## src/rtl/mult32x32_pkg.sv

```systemverilog
// Shared types and widths for the multiplier arbiter slice.
package mult32x32_pkg;

  localparam int unsigned OP_W     = 32;
  localparam int unsigned PROD_W   = 64;
  localparam int unsigned FAST_LAT = 4;
  localparam int unsigned FULL_LAT = 7;

  typedef enum logic [2:0] {
    IDLE,
    LAUNCH,
    WAIT_HI,
    WAIT_LO,
    RESP
  } arb_state_t;

endpackage

```

## src/rtl/rr_pick.sv

```systemverilog
// Combinational round-robin picker: first set request at or after ptr, cyclic.
module rr_pick #(
  parameter int unsigned N   = 4,
  parameter int unsigned IDW = (N > 1) ? $clog2(N) : 1
) (
  input  logic [N-1:0]   req,
  input  logic [IDW-1:0] ptr,
  output logic [N-1:0]   gnt,
  output logic [IDW-1:0] gnt_id,
  output logic           gnt_valid
);

  logic [IDW-1:0] idx;

  function automatic logic [IDW-1:0] wrap(input int unsigned v);
    return IDW'(v % N);
  endfunction

  always_comb begin
    gnt       = '0;
    gnt_id    = '0;
    gnt_valid = 1'b0;
    idx       = '0;
    for (int unsigned k = 0; k < N; k++) begin
      idx = wrap(32'(ptr) + k);
      if (!gnt_valid && req[idx]) begin
        gnt[idx]  = 1'b1;
        gnt_id    = idx;
        gnt_valid = 1'b1;
      end
    end
  end

endmodule

```

## src/rtl/mult32x32_arbiter.sv

```systemverilog
// Round-robin sequencer sharing one mult32x32_fast between N requesters,
// with a watchdog on the multiplier busy handshake.
module mult32x32_arbiter
  import mult32x32_pkg::*;
#(
  parameter int unsigned N    = 4,
  parameter int unsigned IDW  = (N > 1) ? $clog2(N) : 1,
  parameter int unsigned WDOG = 16
) (
  input  logic                clk,
  input  logic                reset,
  input  logic [N-1:0]        req_valid,
  input  logic [N*OP_W-1:0]   req_a,
  input  logic [N*OP_W-1:0]   req_b,
  output logic [N-1:0]        req_ready,
  output logic [N-1:0]        rsp_valid,
  output logic [PROD_W-1:0]   rsp_product,
  output logic [IDW-1:0]      rsp_id,
  output logic                mult_start,
  output logic [OP_W-1:0]     mult_a,
  output logic [OP_W-1:0]     mult_b,
  input  logic                mult_busy,
  input  logic [PROD_W-1:0]   mult_product,
  output logic                err
);

  localparam int unsigned WDW = $clog2(WDOG + 1);

  arb_state_t        state_q, state_d;
  logic [IDW-1:0]    ptr_q, ptr_d;
  logic [IDW-1:0]    id_q, id_d;
  logic [OP_W-1:0]   a_q, a_d, b_q, b_d;
  logic [PROD_W-1:0] prod_q, prod_d;
  logic              err_q, err_d;
  logic [WDW-1:0]    wdog_q, wdog_d;

  logic [N-1:0]      pick_gnt;
  logic [IDW-1:0]    pick_id;
  logic              pick_vld;

  rr_pick #(
    .N   (N),
    .IDW (IDW)
  ) u_rr_pick (
    .req       (req_valid),
    .ptr       (ptr_q),
    .gnt       (pick_gnt),
    .gnt_id    (pick_id),
    .gnt_valid (pick_vld)
  );

  always_comb begin
    state_d     = state_q;
    ptr_d       = ptr_q;
    id_d        = id_q;
    a_d         = a_q;
    b_d         = b_q;
    prod_d      = prod_q;
    err_d       = err_q;
    wdog_d      = '0;
    req_ready   = '0;
    rsp_valid   = '0;
    mult_start  = 1'b0;
    rsp_product = prod_q;

    case (state_q)
      IDLE: begin
        if (pick_vld) begin
          req_ready = pick_gnt;
          for (int unsigned i = 0; i < N; i++) begin
            if (pick_gnt[i]) begin
              a_d = req_a[OP_W*i +: OP_W];
              b_d = req_b[OP_W*i +: OP_W];
            end
          end
          id_d    = pick_id;
          ptr_d   = (pick_id == IDW'(N - 1)) ? '0 : pick_id + 1'b1;
          state_d = LAUNCH;
        end
      end
      LAUNCH: begin
        mult_start = 1'b1;
        state_d    = WAIT_HI;
      end
      WAIT_HI, WAIT_LO: begin
        // WAIT_HI waits for busy to rise, WAIT_LO for it to fall.
        if ((state_q == WAIT_HI) == mult_busy) begin
          state_d = (state_q == WAIT_HI) ? WAIT_LO : RESP;
        end else if (wdog_q == WDW'(WDOG - 1)) begin
          err_d   = 1'b1;
          state_d = IDLE;
        end else begin
          wdog_d = wdog_q + 1'b1;
        end
      end
      RESP: begin
        rsp_valid[id_q] = 1'b1;
        rsp_product     = mult_product;
        prod_d          = mult_product;
        state_d         = IDLE;
      end
      default: state_d = IDLE;
    endcase
  end

  always_ff @(posedge clk or posedge reset) begin
    if (reset) begin
      state_q <= IDLE;
      ptr_q   <= '0;
      id_q    <= '0;
      a_q     <= '0;
      b_q     <= '0;
      prod_q  <= '0;
      err_q   <= 1'b0;
      wdog_q  <= '0;
    end else begin
      state_q <= state_d;
      ptr_q   <= ptr_d;
      id_q    <= id_d;
      a_q     <= a_d;
      b_q     <= b_d;
      prod_q  <= prod_d;
      err_q   <= err_d;
      wdog_q  <= wdog_d;
    end
  end

  assign rsp_id = id_q;
  assign mult_a = a_q;
  assign mult_b = b_q;
  assign err    = err_q;

endmodule

```

## config.mk

```make
export PLATFORM = ihp-sg13g2
export DESIGN_NAME = mult32x32_arbiter
export DESIGN_NICKNAME = d
export VERILOG_FILES = /design/src/rtl/mult32x32_pkg.sv /design/src/rtl/rr_pick.sv /design/src/rtl/mult32x32_arbiter.sv
export SDC_FILE = /design/constraint.sdc
export NUM_CORES = 1
export LEC_CHECK = 0
export BUFFER_PORTS_ARGS = -buffer_cell sg13g2_buf_2
export CORE_ASPECT_RATIO = 2
export CORE_MARGIN = 22
export CORE_UTILIZATION = 49
export DETAILED_ROUTE_END_ITERATION = 10
export PLACE_DENSITY = 0.83
export SYNTH_ARGS = -nofsm -noshare
export SYNTH_HDL_FRONTEND = slang
export SYNTH_SLANG_ARGS = --single-unit
```

## constraint.sdc

```tcl
create_clock -name clk -period 3.2 [get_ports clk]
set_input_delay 0.16 -clock clk [delete_from_list [all_inputs] [get_ports clk]]
set_output_delay 0.16 -clock clk [all_outputs]
set_load 0.1 [all_outputs]
```

==> flow_summary.toml, run 1 <==
[floorplanning]
num_io_pins = 467
dieArea_um2 = 49800
tap-cell-count = 0
row_count = 66
core-area_um2 = 31100
initial_core_util_pct = 49.3
dieHeight_um = 294
die_w_um = 169

[yosys]
yosys.cell_types.count = 31
synth.top_cell.area_share_pct = 45.0
syn_area_per_cell_um2 = 17.3
synth_area_leaders = "dfrbpq_1 45%, mux2_1 14%, o21ai_1 8.0%"
synth_top_area_cell = "dfrbpq_1"
ys_warn_count = 1
syn_nets = 1216
synth_area_um2 = 15400
yosysSeqAreaShare_pct = 45.0
ys_ff_latch = 141
syn_inst = 889

[sta]
fmax_ghz = 0.449
worst_pin_slew_ps = 626
fanout_violations = 1
fin_crit_sh_pct = 69.6
rsz0062_at_grt = "false"
drv_slew = 0
relSlewSlack_pct = 75.1
min_period_ps = 2230
final.setup_skew_ps = 4.56
hold_viol = 0
fin_tns_setup_ps = 0
finalSetupViolCount = 0

[cts]
cts_root_buf = "buf_8"
cts_buffers = 49
clk_pin_slew_ps = 30
cts_resized = 0
cts_tree = "done"
cts_buffer_depth = 3
clk_latency_ps = 370
cts_sinks = 141
htree_levels = 5

[cells_and_area]
n_antenna_cell = 0
fin_area_um2 = 21400
fin_nets = 1822
fill_cells = 1403
multi_input_area_um2 = 6580
register_area_um2 = 6910
drive_above_1_share_pct = 35.9
area_delta_synth_final_pct = 39.3

[drt]
dr.pass1.iters = 4
drc_errors = 0
antenna_left = 0
post_drt_via_cell_ratio = 5.91
num_vias = 8904
drt-initial-drc-count = 575
wl_per_cell_um = 32.9
routed_wirelength_mm = 49.5

[setup_path]
end_kind = "output port"
crit_fanout = 8
startpoint = "state_q[1]"
r2r_start = "ptr_q[1]"
crit_type = "register to output port"
critPathArrivalTime_ps = 2070
ff2ff_setup_slack_ps = 1220
crit_end = "rsp_product[29]"
rr_worst_depth = 11
crit_path_start_kind = "register"
crit_required_ps = 3040
timing.rr.end = "mult_a[10]"

[power]
sw_frac_of_total_pct = 44.9
combPwrFrac_pct = 49.4
p_switching_w = 0.00529
ir_drop_mv = 9.47
clkPwrFrac_pct = 18.2
p_int_w = 0.00651
p_leak_nw = 803
p_per_area_nw_per_um2 = 552
share_seq_of_total_power_pct = 32.4

[outcome]
violations = "max-fanout violations"
status = "complete, but fails checks"

[global_route]
antenna_found_initial = 0
grt_pass1_vias = 8858
gr-usage-all-layers_pct = 12.8
grt_first_pass_wirelength_mm = 70.1
grt_max_degree = 17
grt_overflow = 0

[placed_design]
post-dp-hpwl_mm = 38.9
placed_area_um2 = 19100
globalplace.congestion = 0.641
portBuffers = 466

[job]
max-cap-violations = 0

[min_path]
hp-class = "input port to register"
min_from = "mult_product[31]"
registers in the layout (all words and copies together) (netlist names):
signal	flops
mult_a	32
ptr_q	2
rsp_id	2
err	1
state_q	3
prod_q	64
wdog_q	5
mult_b	32
critical path: stages (launching register included):
cell	delay [ps]
dfrbpq_1	250
nor2_2	100
nand2_1	150
buf_1	250
buf_1	250
buf_1	250
mux2_1	230
buf_2	210
cell families after synthesis:
logic type             share of synthesized area (%)
AO/OA/AOI/OAI                                   13.5
XOR/XNOR                                       0.284
buffers and inverters                           12.1
flip-flops                                      45.0
multiplexers                                    15.3
AND/OR/NAND/NOR                                 13.8
synth_stat cells (all sizes together):
master,n
a21o,4
a21oi,8
a221oi,2
a22oi,64
and2,64
and3,3
and4,1
buf,85
dfrbpq,141
inv,74
mux2,128
nand2,9
nand2b,6
nand3,65
nand4,3
nor2,78
nor2b,1
nor3,7
nor4,1
o21ai,135
or2,6
or3,1
xnor2,1
xor2,2
power by group through the flow:
stage	Clock, W	Sequential, W	Combinational [W]
3_5_place_dp	0	0.00381	0.00574
6_report	0.00214	0.00383	0.00583
4_1_cts	0.00215	0.00381	0.00580
5_1_grt	0.00224	0.00388	0.00611
3_3_place_gp	0	0.00379	0.00568
2_1_floorplan	0	0.00511	0.00344
placed cells by master (no fill, tap or decap), types with 2 or more instances in the layout:
| master | n |
|---|---|
| nand2b_1 | 6 |
| xor2_1 | 2 |
| buf_8 | 33 |
| a21oi_1 | 8 |
| buf_2 | 470 |
| inv_1 | 86 |
| a221oi_1 | 2 |
| nor2_2 | 8 |
| dfrbpq_1 | 141 |
| a21o_1 | 4 |
| a22oi_1 | 64 |
| nand2_1 | 9 |
| buf_1 | 123 |
| buf_16 | 16 |
| dlygate4sd3_1 | 47 |
| nor2_1 | 70 |
| and3_1 | 3 |
| nor3_1 | 7 |
| mux2_2 | 12 |
| or2_1 | 6 |
| o21ai_1 | 135 |
| nand4_1 | 3 |
| nand3_1 | 65 |
| and2_1 | 64 |
| mux2_1 | 116 |
area by class of cell:
cell class	instances	area share [%]
inverter	74	1.89
timing repair buffer	640	27.7
multi-input combinational	589	30.8
clock buffer	49	7.03
sequential	141	32.3
clock inverter	13	0.331
timing repair:
item / in CTS / in global routing
endpoints found under the hold margin: 42 / 6
hold buffers: 41 / 6
setup buffers: 0 / 0
per-stage QoR:
step	hold WS (ps)	total power, W	util (%)	std cells	setup WS, ps
5_1_grt	0.0594	0.0122	68.7	1506	820
2_1_floorplan	218	0.00855	-	889	426
6_report	23.4	0.0118	68.7	1506	972
4_1_cts	0.279	0.0118	68.4	1500	991
3_5_place_dp	280	0.00956	61.2	1397	1100
3_3_place_gp	274	0.00947	61.2	1397	1200
worst min-delay path by stage:
stage	end	slack, ps	depth (start not counted)
CTS	prod_q[33]	0.3	2
global placement	wdog_q[4]	270	2
floorplan	state_q[2]	220	1
global route	prod_q[56]	0.06	2
detailed placement	state_q[1]	280	1
finish	prod_q[31]	20	2
per-layer routing:
| layer | vias to the layer above | global-route usage, % | wire length [um] |
|---|---|---|---|
| Metal1 | 4401 | - | - |
| Metal4 | 0 | 0.565 | 2260 |
| Metal3 | 350 | 20.6 | 23100 |
| Metal5 | - | 0 | 0 |
| Metal2 | 4153 | 31.5 | 24200 |
(Power assumes the default switching activity.)
==> run 2, diff against run 1 <==
- clock period: 3.2 -> 2.1 ns (I/O delays scaled with it)
==> run 2 against run 1 <==
The flow still finishes with violations (max-fanout violations). Register-to-register slack lost 1100 ps. Via count grew 11%. Cell area grew 8.6%. Critical path depth grew 2.
==> flow_summary.toml, run 2 (synthesis results as in run 1) <==
[cells_and_area]
final_cell_mix = "483 x buf_2, 141 x dfrbpq_1, 139 x dlygate4sd3_1, 135 x o21ai_1, 127 x buf_1"
layout_commonest_cell = "buf_2"
utilization_pct = 74.6
largest_register = "prod_q"
n_antenna_cell = 0
fin_cells = 1623
fin_nets = 1939
drive_above_1_share_pct = 34.8
area_delta_synth_final_pct = 51.2
largest_reg_flops = 64

[cts]
clk_latency_ps = 370
cts_buffer_depth = 3
cts_root_buf = "buf_8"
cts_buffers = 49
htree_levels = 5
cts_tree = "done"
clk_pin_slew_ps = 30
cts_sinks = 141

[placed_design]
post-dp-hpwl_mm = 39.2
portBuffers = 466
globalplace.congestion = 0.640
dp.cells = 1420

[sta]
finalSetupViolCount = 0
fin_crit_sh_pct = 93.6
min_period_ps = 1960
fanout_violations = 1
worst_pin_slew_ps = 387
drv_slew = 0
relSlewSlack_pct = 84.6
final.setup_skew_ps = 6.73
fin_tns_setup_ps = 0
fmax_ghz = 0.509
rsz0062_at_grt = "false"
hold_viol = 0

[setup_path]
rr_worst_depth = 9
crit_path_start_kind = "register"
critPathTopFamily = "buffers and inverters"
cpMostUsedCell = "buf_1"
crit_fanout = 8
critPathArrivalTime_ps = 2210
cpMaxStageDelayCell = "dlygate4sd3_1"
crit_buf_inv = 4
path_cells = "nand2b_1 > a21oi_2 > buf_1 > buf_1 > buf_1 > o21ai_1 > nand3_1 > o21ai_1 > dlygate4sd3_1"
crit_required_ps = 2340
crit_cells = 9
end_kind = "register"
crit_type = "register to register"
worst_path_largest_cell_delay_ps = 400

[min_path]
hp-class = "input port to register"
min_path_cells = 4

[drt]
routed_wirelength_mm = 55.2
post_drt_via_cell_ratio = 6.09
drt-metal2-wl_mm = 26.4
num_vias = 9877
wl_per_cell_um = 34.0
dr.pass1.iters = 5
drc_errors = 0
metal3_length_mm = 25.4
routed-wl-metal4_mm = 3.35
drt-initial-drc-count = 812
antenna_left = 0

[global_route]
top_usage_layer = "Metal2"
antenna_found_initial = 0
use_metal3_pct = 22.8
grt_pass1_vias = 9692
grt_max_degree = 17
grt_overflow = 0
metal2_usage_pct = 36.0
gr-usage-all-layers_pct = 14.5
grt.metal4_usage_pct = 1.04
grt_first_pass_wirelength_mm = 79.1

[floorplanning]
core-area_um2 = 31100
dieArea_um2 = 49800
tap-cell-count = 0
die_w_um = 169
initial_core_util_pct = 49.3
row_count = 66
num_io_pins = 467
dieHeight_um = 294

[outcome]
violations = "max-fanout violations"
status = "complete, but fails checks"

[power]
ir_drop_mv = 12.7
p_leak_nw = 741
p_per_area_nw_per_um2 = 808

[job]
max-cap-violations = 0
-- run 2: stage by stage --
| step | hold slack, ps | worst slack [ps] | area [um2] | power (W) |
|---|---|---|---|---|
| global route | 0.634 | 17.5 | 23200 | 0.0194 |
| finish | 13.2 | 135 | 23200 | 0.0188 |
| detailed placement | 264 | 431 | 19300 | 0.0147 |
| global placement | 264 | 469 | 19300 | 0.0145 |
| CTS | 0.542 | 26.7 | 23200 | 0.0185 |
| floorplan | 163 | 350 | 15400 | 0.0130 |
-- run 2: worst min-delay path, delay by kind of cell --
| kind | cells | cell delay, ps |
|---|---|---|
| buffers and inverters | 1 | 60 |
| AOI/OAI and AO/OA | 2 | 120 |
| and+or+nand+nor | 1 | 60 |
-- run 2: layout make-up --
| type | instances | area [um2] |
|---|---|---|
| Sequential cell | 141 | 6910 |
| Multi-Input combinational cell | 589 | 6600 |
| Fill cell | 1226 | 7910 |
| Timing Repair Buffer | 757 | 7740 |
| Clock buffer | 49 | 1500 |
| Clock inverter | 13 | 70.8 |
| Inverter | 74 | 406 |
-- run 2: path summary, 6_finish.rpt --
kind,from,slack [ps],end
setup / recovery,ptr_q[0],140,mult_b[2]
hold / removal,req_a[126],10,mult_a[30]
setup reg to reg,ptr_q[0],140,mult_b[2]
hold reg to reg,wdog_q[4],290,wdog_q[4]
max in group asynchronous,reset,1380,prod_q[58]
min in group asynchronous,reset,40,prod_q[38]
-- run 2: timing repair --
action / in CTS / in global routing
endpoints found under the setup margin: 0 / 52
resized for setup: 0 / 11
setup buffers: 0 / 2
hold buffers: 138 / 1
endpoints found under the hold margin: 115 / 1
-- run 2: power breakdown --
part	switching, W	internal (W)	total (W)
logic	0.00689	0.00272	0.00962
registers	0.000428	0.00543	0.00586
clock network	0.00102	0.00228	0.00329
total	0.00834	0.0104	0.0188
-- run 2: per-layer routing --
layer | part of all wire, % | up-vias
Metal5 | 0.013 | -
Metal4 | 6.1 | 6
Metal3 | 46 | 529
Metal2 | 48 | 4708
Metal1 | - | 4634
==> run 3, diff against run 2 <==
- CORE_UTILIZATION: 49 -> 46
- PLACE_DENSITY: 0.83 -> 0.82
- SYNTH_HIERARCHICAL: unset -> 1
==> run 3 against run 2 <==
The flow still finishes with violations (max-fanout violations). Critical path depth down 3. Synthesized cell count down 24%. Highest routed layer unchanged. Clock power about the same.
==> flow_summary.toml, run 3 <==
[outcome]
status = "complete, but fails checks"
violations = "max-fanout violations"

[sta]
finalSetupViolCount = 0
worst_pin_slew_ps = 336
fanout_violations = 1
timing.final.ws_setup_ps = 196
relSlewSlack_pct = 86.6
fmax_ghz = 0.525
rsz0062_at_grt = "false"
drv_slew = 0
fin_tns_setup_ps = 0
final.setup_skew_ps = 5.94
min_period_ps = 1900
fin_crit_sh_pct = 90.7
hold_viol = 0

[cts]
cts_buffers = 49
htree_levels = 5
cts_sinks = 141
cts_tree = "done"
cts_buffer_depth = 3
cts_root_buf = "buf_8"
clk_latency_ps = 370
cts_resized = 0
clk_pin_slew_ps = 30
cts_setup_buffers = 0

[setup_path]
worst_path_largest_cell_delay_ps = 280
crit_type = "register to output port"
ff2ff_setup_slack_ps = 200
path_cells = "nor2_1 > nand2_1 > buf_4 > buf_2 > mux2_1 > buf_2"
startpoint = "state_q[0]"
rr_worst_depth = 10
cpMaxStageDelayCell = "nand2_1"
r2r_start = "ptr_q[1]"
crit_required_ps = 2000
cpMostUsedCell = "buf_2"
crit_path_start_kind = "register"
end_kind = "output port"
crit_fanout = 8
timing.rr.end = "mult_a[19]"
critPathArrivalTime_ps = 1800

[yosys]
synth_top_area_cell = "dfrbpq_1"
yosys.cell_types.count = 29
ys_warn_count = 4
synth_ff_type = "dfrbpq_1"
yosysMostFrequentCell = "dfrbpq_1"
syn_area_per_cell_um2 = 19.5
synth_area_um2 = 13200
yosysSeqAreaShare_pct = 52.5
syn_nets = 1003
synth.top_cell.area_share_pct = 52.5
syn_inst = 676
synth_area_leaders = "dfrbpq_1 53%, mux2_1 18%, a22oi_1 5.2%"
synth_common_cells = "141 x dfrbpq_1, 129 x mux2_1, 73 x a21oi_1, 73 x o21ai_1, 66 x nor2b_1"
ys_ff_latch = 141

[drt]
routed_wirelength_mm = 50.8
drt-initial-drc-count = 672
antenna_left = 0
num_vias = 8231
dr.pass1.iters = 4
post_drt_via_cell_ratio = 6.26
drc_errors = 0
wl_per_cell_um = 38.6

[floorplanning]
num_io_pins = 467
dieArea_um2 = 46300
core-area_um2 = 28300
tap-cell-count = 0
die_w_um = 164
initial_core_util_pct = 46.4
dieHeight_um = 283
row_count = 63

[global_route]
grt.metal4_usage_pct = 1.42
use_metal3_pct = 26.2
top_usage_layer = "Metal2"
grt_max_degree = 17
gr-usage-all-layers_pct = 14.2
grt_first_pass_wirelength_mm = 69.6
grt_overflow = 0
metal2_usage_pct = 29.2
grt_pass1_vias = 8292
antenna_found_initial = 0

[placed_design]
globalplace.congestion = 0.697
post-dp-hpwl_mm = 39.0
portBuffers = 466
place_ws_ps = 209
placed_area_um2 = 17600

[cells_and_area]
layout_commonest_cell = "buf_2"
area_delta_synth_final_pct = 54.2
largest_reg_flops = 64
largest_register = "prod_q"
fin_area_um2 = 20300
utilization_pct = 71.5
drive_above_1_share_pct = 41.1
n_antenna_cell = 0
final_cell_mix = "480 x buf_2, 141 x dfrbpq_1, 129 x mux2_1, 81 x buf_1"
fin_nets = 1631

[power]
p_leak_nw = 721
ir_drop_mv = 29.0
finalPower_w = 0.0179
p_per_area_nw_per_um2 = 881

[min_path]
holdPathEnd = "mult_a[30]"
min_path_cells = 5
hp-class = "input port to register"
min_from = "req_a[94]"

[job]
max-cap-violations = 0
==> run 3: cell types whose count changed after synthesis, moves of 11 or more <==
cell	delta
o21ai_1	-62
nor2b_1	+65
and2_1	-60
mux2_2	-12
buf_4	-11
mux2_1	+13
nand3_1	-62
inv_1	-63
buf_8	-18
a21oi_1	+65
buf_1	+12
nor2_1	-59
==> run 3: where the power goes <==
group	switching, W	internal (W)
clock	0.00102	0.00228
sequential	0.000424	0.00542
combinational	0.00647	0.00225
total	0.00791	0.00994
==> run 3: critical path: cells and delay by family, from the launching register on <==
| kind | cells | cell delay, ps |
|---|---|---|
| buf+inv | 3 | 590 |
| flops | 1 | 240 |
| mux | 1 | 200 |
| simple gates | 2 | 400 |
==> run 3: worst max path at each step <==
stage | endpoint | slack, ps
floorplan | rsp_valid[0] | 390
global placement | mult_a[29] | 290
detailed placement | mult_a[19] | 210
CTS | rsp_product[50] | 170
global route | mult_a[18] | 9
finish | rsp_product[48] | 200
==> run 3: layout make-up <==
type,instances,area [um2]
fillers,1155,8070
clock inverters,13,70.8
multi-input cells,466,5560
flip-flops and latches,141,6910
repair buffers,635,6170
inverters,11,63.5
clock buffers,49,1500
==> run 3: per-stage QoR <==
stage / instances / hold WS [ps]
final: 1315 / 20.0
after detailed placement: 1185 / 273
after global placement: 1185 / 269
after CTS: 1315 / 2.15
after floorplan: 676 / 256
after global routing: 1315 / 7.06
==> run 3: logic make-up (layout without fill, tap and decap cells) <==
group / after synthesis / in the layout / synth area share, %
xor+xnor: 5 / 5 / 0.552
mux: 129 / 129 / 17.8
simple gates: 116 / 116 / 7.96
buf+inv: 69 / 708 / 5.17
flops: 141 / 141 / 52.5
compound gates: 216 / 216 / 16.0
==> run 3: repair_timing <==
action / 4_1_cts / 5_1_grt
setup endpoints to repair: 0 / 0
hold buffers: 68 / 0
endpoints found under the hold margin: 70 / 0
==> run 3: layer usage <==
metal	wire (um)	share of wire, %
Metal4	2930	5.8
Metal2	20000	39
Metal5	226	0.45
Metal3	27600	54
